===== src/rtl/snell_div_sequencer.sv =====
// Operand prep and control ahead of division_mod: shift-add n1*sin_t1, issue the divide, pack sin(theta2).
// Latency DIV_LAT+10 cycles (1 for n2==0); stalls in ISSUE while div_rfd=0; start is ignored while busy.
module snell_div_sequencer #(
  parameter int DIV_LAT = 20
) (
  input  logic        clk,
  input  logic        rst,
  input  logic        start,
  input  logic [9:0]  n1,
  input  logic [9:0]  n2,
  input  logic [7:0]  sin_t1,
  output logic        busy,
  output logic        done,
  output logic [7:0]  sin_t2,
  output logic        tir,
  output logic        err_div0,
  output logic [15:0] div_inp1,
  output logic [15:0] div_inp2,
  input  logic [15:0] div_oup,
  input  logic [1:0]  div_frac,
  input  logic        div_rfd
);

  localparam int CW = $clog2(DIV_LAT + 1);

  typedef enum logic [2:0] {
    S_IDLE,
    S_MUL,
    S_ISSUE,
    S_WAIT,
    S_DONE
  } state_t;

  state_t        state_q, state_d;
  logic [9:0]    n1_q, n1_d;
  logic [9:0]    n2_q, n2_d;
  logic [7:0]    s_q, s_d;
  logic [17:0]   acc_q, acc_d;
  logic [2:0]    bit_q, bit_d;
  logic [CW-1:0] cnt_q, cnt_d;
  logic          busy_q, busy_d;
  logic          done_q, done_d;
  logic [7:0]    sin_t2_q, sin_t2_d;
  logic          tir_q, tir_d;
  logic          err_q, err_d;
  logic [15:0]   inp1_q, inp1_d;
  logic [15:0]   inp2_q, inp2_d;
  logic [17:0]   addend;
  logic [17:0]   acc_sum;

  always_comb begin
    state_d  = state_q;
    n1_d     = n1_q;
    n2_d     = n2_q;
    s_d      = s_q;
    acc_d    = acc_q;
    bit_d    = bit_q;
    cnt_d    = cnt_q;
    done_d   = 1'b0;
    sin_t2_d = sin_t2_q;
    tir_d    = tir_q;
    err_d    = err_q;
    inp1_d   = inp1_q;
    inp2_d   = inp2_q;

    addend  = s_q[bit_q] ? ({8'b0, n1_q} << bit_q) : 18'd0;
    acc_sum = acc_q + addend;

    case (state_q)
      S_IDLE: begin
        if (start) begin
          n1_d  = n1;
          n2_d  = n2;
          s_d   = sin_t1;
          acc_d = '0;
          bit_d = '0;
          if (n2 == 10'd0) begin
            state_d  = S_DONE;
            done_d   = 1'b1;
            sin_t2_d = 8'h00;
            tir_d    = 1'b0;
            err_d    = 1'b1;
          end else begin
            state_d = S_MUL;
          end
        end
      end
      S_MUL: begin
        acc_d = acc_sum;
        bit_d = bit_q + 3'd1;
        if (bit_q == 3'd7) begin
          // Q2.16 product scaled down to the 16-bit dividend: value n1*s*2^14
          state_d = S_ISSUE;
          inp1_d  = acc_sum[17:2];
          inp2_d  = {6'b0, n2_q};
        end
      end
      S_ISSUE: begin
        if (div_rfd) begin
          state_d = S_WAIT;
          cnt_d   = CW'(DIV_LAT - 1);
        end
      end
      S_WAIT: begin
        if (cnt_q == '0) begin
          state_d = S_DONE;
          done_d  = 1'b1;
          err_d   = 1'b0;
          if (div_oup >= 16'd64) begin
            tir_d    = 1'b1;
            sin_t2_d = 8'hFF;
          end else begin
            tir_d    = 1'b0;
            sin_t2_d = {div_oup[5:0], div_frac};
          end
        end else begin
          cnt_d = cnt_q - CW'(1);
        end
      end
      S_DONE:  state_d = S_IDLE;
      default: state_d = S_IDLE;
    endcase

    busy_d = (state_d != S_IDLE);
  end

  always_ff @(posedge clk or posedge rst) begin
    if (rst) begin
      state_q  <= S_IDLE;
      n1_q     <= '0;
      n2_q     <= '0;
      s_q      <= '0;
      acc_q    <= '0;
      bit_q    <= '0;
      cnt_q    <= '0;
      busy_q   <= 1'b0;
      done_q   <= 1'b0;
      sin_t2_q <= '0;
      tir_q    <= 1'b0;
      err_q    <= 1'b0;
      inp1_q   <= '0;
      inp2_q   <= '0;
    end else begin
      state_q  <= state_d;
      n1_q     <= n1_d;
      n2_q     <= n2_d;
      s_q      <= s_d;
      acc_q    <= acc_d;
      bit_q    <= bit_d;
      cnt_q    <= cnt_d;
      busy_q   <= busy_d;
      done_q   <= done_d;
      sin_t2_q <= sin_t2_d;
      tir_q    <= tir_d;
      err_q    <= err_d;
      inp1_q   <= inp1_d;
      inp2_q   <= inp2_d;
    end
  end

  assign busy     = busy_q;
  assign done     = done_q;
  assign sin_t2   = sin_t2_q;
  assign tir      = tir_q;
  assign err_div0 = err_q;
  assign div_inp1 = inp1_q;
  assign div_inp2 = inp2_q;

endmodule


===== config.mk =====
export PLATFORM = ihp-sg13g2
export DESIGN_NAME = snell_div_sequencer
export DESIGN_NICKNAME = d
export VERILOG_FILES = /design/src/rtl/snell_div_sequencer.sv
export SDC_FILE = /design/constraint.sdc
export NUM_CORES = 1
export LEC_CHECK = 0
export BUFFER_PORTS_ARGS = -buffer_cell sg13g2_buf_2
export CORE_MARGIN = 18
export CORE_UTILIZATION = 30
export DETAILED_ROUTE_END_ITERATION = 12
export HOLD_SLACK_MARGIN = 0.02
export PLACE_DENSITY_LB_ADDON = 0.08
export SLEW_MARGIN = 20
export SYNTH_ARGS = -nofsm -noshare
export SYNTH_HDL_FRONTEND = slang
export SYNTH_SLANG_ARGS = --single-unit

===== constraint.sdc =====
create_clock -name clk -period 2.83 [get_ports clk]
set_input_delay 0.566 -clock clk [delete_from_list [all_inputs] [get_ports clk]]
set_output_delay 0.566 -clock clk [all_outputs]
set_load 0.02 [all_outputs]

==> reports/summary.txt, run 1 <==
GRT Util Overall = 0.0597
WHS = 280 ps
kind of end point of the critical path = register
H-Tree Level Count = 4
Netlist cell types = 39
Die Y-Extent = 219 um
cell family with most CP delay = simple AND/OR/NAND/NOR gates
CP Launch Type = register
Max Freq = 391 MHz
worst path buffer plus inverter count = 4
MaxCap Viol Count = 0
number of buffers created by CTS = 17
max-fanout violation count = 1
leading area contributor after synthesis = dfrbpq_1
combinational power share = 0.354
power per cell area = 558 mW/mm2
flops & latches, synth = 94
Data required, critical path = 3000 ps
hpwl dp = 16.9 mm
Synth-to-Final Area Change = 14.3%
DRC = 0
sw power = 1960 uW
Placer Congestion = 0.552
CTS tree = built
vias in the first global route = 4785
Tapcell Cnt = 0
CTS Buffer Depth = 2
die area = 0.0479 mm2
Die Wd = 219 um
routed len/inst = 29.3 um
violated checks = max-fanout violations
Sw Share = 0.305
maximum vdd drop = 6.35 mV
worst-path cell chain = buf_1 > nor2_1 > a22oi_1 > buf_1 > nor2_1 > a21o_1 > nand3b_1 > nand4_1 > nand4_1 > nand4_1 > nand4_1 > nand4_1 > buf_4 > a21o_1 > nand4_1 > buf_2 > o21ai_1
Crit Path Class = reg -> reg
clock network fraction of total power = 0.196
Pint = 4450 uW
Mean Syn Cell Area = 17.0 um2
Least-Margin Pin Slew = 476 ps
Post-Syn Area = 0.0100 mm2
Hold Vio Cnt, Final = 0
CP max stage cell = dfrbpq_1
Final TNS setup = 0 ps
arrival time at the worst endpoint = 2720 ps
Final setup viols = 0
Flop pwr share = 0.450
Rows = 48
max-slew violations = 0
layout net count = 767
Crit path largest cell delay = 260 ps
Seq/Total Area, Yosys = 0.459
I/O Buffers = 87
Final period util = 0.904
Layout Cells excl Fill = 717
Sink Count = 94
Placed Cells = 691
top cells by area, synth = dfrbpq_1 46%, mux2_1 8.7%, o21ai_1 7.9%, nand2_1 4.5%, mux4_1 3.0%
synth warn = 1
via count = 4472
status = finished with violations
CORE AREA = 0.0331 mm2
IO Count = 94
Post-Route WL = 21.0 mm
share of cells above drive strength 1 = 0.173
global route overflow = 0
ANT nets after route = 0
first-pass GRT wire length = 32.5 mm
antenna violations before repair = 0
post-synthesis cell count = 591
worst hold path type = reg -> reg
DP Worst Slack = 173 ps
first drt pass iteration count = 4
Initial Util = 0.303
Clock Skews = 15.8 ps
CTS root buf = buf_8
pin count of the biggest net entering global routing = 17
First DRT Iteration DRCs = 111
CP most frequent cell = nand4_1
crit path time final = 2560 ps
worst skew pair latency = 310 ps
leakage power = 1.41 uW
max_slew headroom = 0.810
post-route setup slack = 273 ps
# diodes = 0
Worst Path Max Fanout = 7
via density per instance = 6.24
top cell type's share of synthesized area = 0.459
clk slew on worst S/H paths = 30 ps
Top FF cell, synth = dfrbpq_1
-- state kept, by name, indices dropped and copies added (netlist names) --
signal,cells
bit_q,3
state_q,2
tir,1
acc_q,18
busy,1
err_div0,1
div_inp2,10
cnt_q,5
s_q,8
div_inp1,16
n2_q,10
done,1
sin_t2,8
n1_q,10
-- per-stage QoR --
stage | cell area (um2) | total power [uW] | utilization
floorplan | 10100 | 4660 | -
global placement | 10700 | 5160 | 0.322
detailed placement | 10700 | 5180 | 0.322
CTS | 11400 | 6460 | 0.345
global route | 11500 | 6830 | 0.347
finish | 11500 | 6410 | 0.347
-- cells in the final DEF (no fill, tap or decap), types with 21 or more instances in the layout --
master	netlist	final
buf_2	5	94
dfrbpq_1	94	93
o21ai_1	87	87
nand2_1	62	62
buf_1	27	54
mux2_1	48	48
nor2_1	34	34
inv_1	26	28
nand3_1	25	25
xnor2_1	21	21
-- timing repair --
item,CTS,global route
setup buffers,0,7
setup endpoints to repair,0,7
hold buffers,0,0
endpoints found under the hold margin,0,0
gates resized for setup,0,2
-- per-layer routing --
metal | track usage | vias up | routed length [um]
Metal3 | 0.106 | 33 | 10400
Metal2 | 0.136 | 2061 | 10500
Metal5 | 0 | - | 0
Metal4 | 0 | 0 | 119
Metal1 | - | 2378 | -
-- cells by family (layout without fill, tap and decap cells) --
kind of cell,Yosys count,in the layout,synth area share
buf+inv,75,196,0.0775
xor+xnor,25,25,0.0361
other cells,1,6,0.000723
simple gates,206,206,0.179
mux,56,56,0.117
flops,94,94,0.459
compound gates,134,134,0.131
-- worst paths after layout --
path                                  start     endpoint  slack (ps)  cells after the start
worst max-delay path               bit_q[2]    acc_q[17]         270                     17
worst min-delay path            div_inp1[8]  div_inp1[8]         280                      2
worst max register to register     bit_q[2]    acc_q[17]         270                     17
worst min register to register  div_inp1[8]  div_inp1[8]         280                      2
max in group asynchronous               rst       s_q[1]        1520                      5
min in group asynchronous               rst    sin_t2[6]         590                      2
-- worst reg2reg max path: cells and delay by family (launching register included) --
family / cells / stage delay, ps
AOI/OAI and AO/OA: 4 / 500
buffers and inverters: 4 / 530
and+or+nand+nor: 9 / 1110
DFF: 1 / 260
-- Yosys cell counts (all sizes together) (9+ instances only) --
master  instances
and2           16
dfrbpq         94
nor2           35
nor3           17
xnor2          21
inv            28
a22oi          15
nand3          25
nand2b          9
nor2b          10
nand2          62
buf            47
a21oi          16
mux2           48
o21ai          87
a21o           13
nand4          11
-- area by class of cell --
type	count	area [um2]
tie cells	6	43.5
inverters	28	156
clock buffers	17	749
multi-input cells	421	4650
flip-flops and latches	94	4610
clock inverters	2	10.9
fillers	2168	21600
repair buffers	149	1260
-- power groups by stage --
stage	Clock (uW)	Combinational, uW	Sequential [uW]
2_1_floorplan	0	1770	2890
3_3_place_gp	0	2260	2900
3_5_place_dp	0	2280	2900
4_1_cts	1290	2280	2890
5_1_grt	1340	2540	2950
6_report	1250	2270	2890
No activity file was read; power rests on OpenSTA's default activity.
==> inputs of run 2 (changes only) <==
CORE_ASPECT_RATIO = 0.8   (was unset)
TNS_END_PERCENT = 1   (was unset)
==> reports/summary.txt, run 2 (synthesis results as in run 1) <==
Data required, critical path = 3010 ps
Initial Util = 0.303
arrival time at the worst endpoint = 2770 ps
status = finished with violations
kind of end point of the critical path = register
worst-path cell chain = buf_2 > mux4_1 > nand3_1 > and3_1 > nor4_2 > nand4_1 > and2_1 > nand4_1 > nand3_1 > o21ai_1 > nand4_1 > a21o_2 > a221oi_1 > o21ai_1
max reg flops = 18
ANT nets after route = 0
Clock Skews = 8.20 ps
routed len/inst = 28.9 um
Crit path largest cell delay = 320 ps
antenna violations before repair = 0
clk slew on worst S/H paths = 30 ps
first-pass GRT wire length = 31.8 mm
placed cell areas = 0.0106 mm2
cell family with most CP delay = simple AND/OR/NAND/NOR gates
Final period util = 0.918
violated checks = max-fanout violations
I/O Buffers = 87
max_slew headroom = 0.838
Synth-to-Final Area Change = 14.5%
hpwl dp = 16.1 mm
CP Launch Type = register
worst hold path type = reg -> reg
DRC = 0
commonest cells after routing, fill and taps aside = 93 x buf_2, 92 x dfrbpq_1, 87 x o21ai_1
Sink Count = 94
max-slew violations = 0
global route overflow = 0
Least-Margin Pin Slew = 407 ps
Die Y-Extent = 200 um
Tapcell Cnt = 0
fin util = 0.347
reg2reg setup slack = 230 ps
Metal4 Wirelength = 193 um
worst skew pair latency = 300 ps
Rows = 43
leakage power = 1.42 uW
pin count of the biggest net entering global routing = 17
Most flops, register = acc_q
first drt pass iteration count = 4
Crit Path Class = reg -> reg
CTS root buf = buf_8
max-fanout violation count = 1
Final setup viols = 0
maximum vdd drop = 4.57 mV
First DRT Iteration DRCs = 155
number of buffers created by CTS = 17
via count = 4474
Max Freq = 385 MHz
vias in the first global route = 4705
cts hold-fix bufs = 0
power per cell area = 562 mW/mm2
Die Wd = 241 um
Hold Vio Cnt, Final = 0
via density per instance = 6.25
# diodes = 0
worst path buffer plus inverter count = 1
die area = 0.0480 mm2
CP max stage cell = nand4_1
Placer Congestion = 0.560
GRT Util Overall = 0.0584
MaxCap Viol Count = 0
Post-Route WL = 20.7 mm
IO Count = 94
wire length on Metal3 = 9.64 mm
CTS tree = built
CP most frequent cell = nand4_1
share of cells above drive strength 1 = 0.176
CTS Buffer Depth = 2
final instance area = 0.0115 mm2
wl on Metal2 = 10.9 mm
Worst Path Max Fanout = 7
CORE AREA = 0.0332 mm2
most common cell after layout, fill and taps aside = buf_2
crit path time final = 2600 ps
layout net count = 766
H-Tree Level Count = 4
[run 2: changes by cell type in the layout (fill, tap and decap cells not counted)]
cell / delta
buf_1: -2
buf_8: +2
buf_2: -1
dfrbpq_1: -1
dfrbpq_2: +1
[run 2: worst paths after layout]
path	start	endpoint	cells past startpoint
setup / recovery	bit_q[1]	acc_q[16]	14
hold reg to reg	div_inp1[2]	div_inp1[2]	2
max in group asynchronous	rst	div_inp1[9]	5
setup reg to reg	bit_q[1]	acc_q[16]	14
min in group asynchronous	rst	n2_q[1]	2
hold / removal	div_inp1[2]	div_inp1[2]	2
[run 2: timing repair]
| item | in CTS | in global routing |
|---|---|---|
| setup buffers | 0 | 11 |
| resized for setup | 0 | 8 |
| setup endpoints to repair | 0 | 10 |
[run 2: layer usage]
| metal | vias to the layer above | part of all wire | global-route usage |
|---|---|---|---|
| Metal5 | - | 0 | 0 |
| Metal4 | 0 | 0.0093 | 0 |
| Metal3 | 39 | 0.47 | 0.0977 |
| Metal2 | 2063 | 0.52 | 0.141 |
| Metal1 | 2372 | - | - |
[run 2: cell type report]
type,instances,area (um2)
Sequential cell,94,4610
Fill cell,2152,21700
Clock buffer,17,749
Tie cell,6,43.5
Timing Repair Buffer,148,1280
Clock inverter,2,10.9
Multi-Input combinational cell,421,4650
Inverter,28,156
[run 2: report_power, final]
part | switching (uW) | total [uW] | internal [uW]
Sequential | 299 | 2880 | 2580
Clock | 422 | 1270 | 848
Combinational | 1270 | 2310 | 1050
[run 2: stage by stage]
stage / power (uW) / setup WS, ps / hold WS [ps] / instances / setup TNS [ps]
after CTS: 6460 / 17.0 / 284 / 705 / 0
after floorplan: 4660 / 435 / 263 / 596 / 0
after global placement: 5160 / 88.7 / 270 / 686 / 0
final: 6470 / 233 / 280 / 716 / 0
after global routing: 6860 / -5.78 / 302 / 716 / -5.78
after detailed placement: 5160 / 32.4 / 275 / 686 / 0
[run 2: worst register-to-register path: stages (launching register included)]
cell and delay [ps]:
dfrbpq_2 230, buf_2 130, mux4_1 260, nand3_1 150
and3_1 120, nor4_2 220, nand4_1 140, and2_1 130
nand4_1 90, nand3_1 130, o21ai_1 80, nand4_1 320
a21o_2 260, a221oi_1 160, o21ai_1 60
==> inputs of run 3 (changes only) <==
==> constraint.sdc (replaced) <==
create_clock -name clk -period 2.83 [get_ports clk]
set_input_delay 0.4245 -clock clk [delete_from_list [all_inputs] [get_ports clk]]
set_output_delay 0.4245 -clock clk [all_outputs]
set_load 0.02 [all_outputs]
==> reports/summary.txt, run 3 (synthesis results as in run 1) <==
status = finished with violations
violated checks = max-fanout violations
via count = 4528
DRC = 0
worst hold path type = reg -> reg
worst-path cell chain = buf_4 > buf_4 > mux4_1 > nand3_1 > and3_1 > nor4_2 > buf_1 > nand3_1 > and2_1 > nand4_1 > nand3_1 > o21ai_1 > nand4_1 > buf_2 > a21oi_2 > or4_1 > nand3_1
Die Wd = 241 um
cts hold-fix bufs = 0
Post-Route WL = 21.1 mm
Metal4 Wirelength = 284 um
Hold Vio Cnt, Final = 0
Clock Skews = 3.27 ps
Rows = 43
post-route setup slack = 154 ps
Final setup viols = 0
DP Worst Slack = 77.6 ps
share of cells above drive strength 1 = 0.182
Most flops, register = acc_q
CTS root buf = buf_8
via density per instance = 6.32
layout net count = 766
CP most frequent cell = nand3_1
Crit Path Class = reg -> reg
Final period util = 0.945
# diodes = 0
Initial Util = 0.303
wl on Metal2 = 10.9 mm
Synth-to-Final Area Change = 14.6%
ANT nets after route = 0
I/O Buffers = 87
max-slew violations = 0
Die Y-Extent = 200 um
MaxCap Viol Count = 0
Placed Cells = 685
commonest cells after routing, fill and taps aside = 95 x buf_2, 92 x dfrbpq_1, 87 x o21ai_1
CP max stage cell = nand4_1
global route overflow = 0
CP Launch Type = register
antenna violations before repair = 0
Worst Path Max Fanout = 7
FILL cells = 2167
number of buffers created by CTS = 17
Tapcell Cnt = 0
Crit path largest cell delay = 310 ps
hpwl dp = 16.5 mm
first-pass GRT wire length = 32.2 mm
kind of end point of the critical path = register
H-Tree Level Count = 4
wire length on Metal3 = 9.85 mm
arrival time at the worst endpoint = 2850 ps
First DRT Iteration DRCs = 152
Data required, critical path = 3000 ps
Layout Cells excl Fill = 716
CTS Buffer Depth = 2
Max Freq = 374 MHz
Least-Margin Pin Slew = 394 ps
clk slew on worst S/H paths = 30 ps
CORE AREA = 0.0332 mm2
max-fanout violation count = 1
max_slew headroom = 0.843
crit path time final = 2680 ps
Sink Count = 94
Placer Congestion = 0.555
IO Count = 94
leakage power = 1.41 uW
Design Power = 6460 uW
vias in the first global route = 4739
first drt pass iteration count = 4
most common cell after layout, fill and taps aside = buf_2
maximum vdd drop = 22.8 mV
pin count of the biggest net entering global routing = 17
CTS tree = built
worst skew pair latency = 300 ps
routed len/inst = 29.4 um
GRT Util Overall = 0.0593
power per cell area = 561 mW/mm2
max reg flops = 18
die area = 0.0480 mm2
-- run 3: worst max-delay path: cells and delay by family, from the launching register on --
family	cells	cell delay, ps
DFF	1	220
and+or+nand+nor	10	1460
buffers and inverters	4	560
AOI/OAI and AO/OA	2	200
muxes	1	120
-- run 3: worst paths after layout --
check | startpoint | endpoint | slack, ps | cells after the start
setup reg to reg | bit_q[1] | div_inp1[13] | 150 | 17
hold reg to reg | div_inp1[8] | div_inp1[8] | 280 | 2
max in group asynchronous | rst | acc_q[7] | 1730 | 5
setup / recovery | bit_q[1] | div_inp1[13] | 150 | 17
min in group asynchronous | rst | sin_t2[7] | 500 | 2
hold / removal | div_inp1[8] | div_inp1[8] | 280 | 2
-- run 3: stage by stage --
step | cell area [um2] | hold WS, ps | util | setup TNS (ps)
5_1_grt | 11500 | 262 | 0.347 | -141
6_report | 11500 | 281 | 0.347 | 0
2_1_floorplan | 10100 | 263 | - | 0
4_1_cts | 11400 | 263 | 0.343 | 0
3_3_place_gp | 10600 | 273 | 0.320 | 0
3_5_place_dp | 10600 | 278 | 0.320 | 0
-- run 3: where the power goes --
part	internal (uW)	switching [uW]	total [uW]
combinational	1050	1250	2310
clock	848	414	1260
sequential	2580	305	2890
-- run 3: per-layer routing --
metal	global-route usage	vias to the layer above	part of all wire
Metal5	0	-	0
Metal4	0	0	0.013
Metal3	0.102	66	0.47
Metal1	-	2373	-
Metal2	0.140	2089	0.52
-- run 3: layout make-up --
cell class,count,area [um2],share of cell area
clock inverters,2,10.9,0.000946
inverters,28,156,0.0136
tie cells,6,43.5,0.00378
multi-input cells,421,4660,0.405
clock buffers,17,749,0.0651
flip-flops and latches,94,4610,0.400
repair buffers,148,1280,0.112
-- run 3: repair_timing --
action                                  in CTS  in global routing
gates resized for setup                      0                  9
setup buffers                                0                 12
endpoints found under the setup margin       0                 12
endpoints found under the hold margin        0                  0
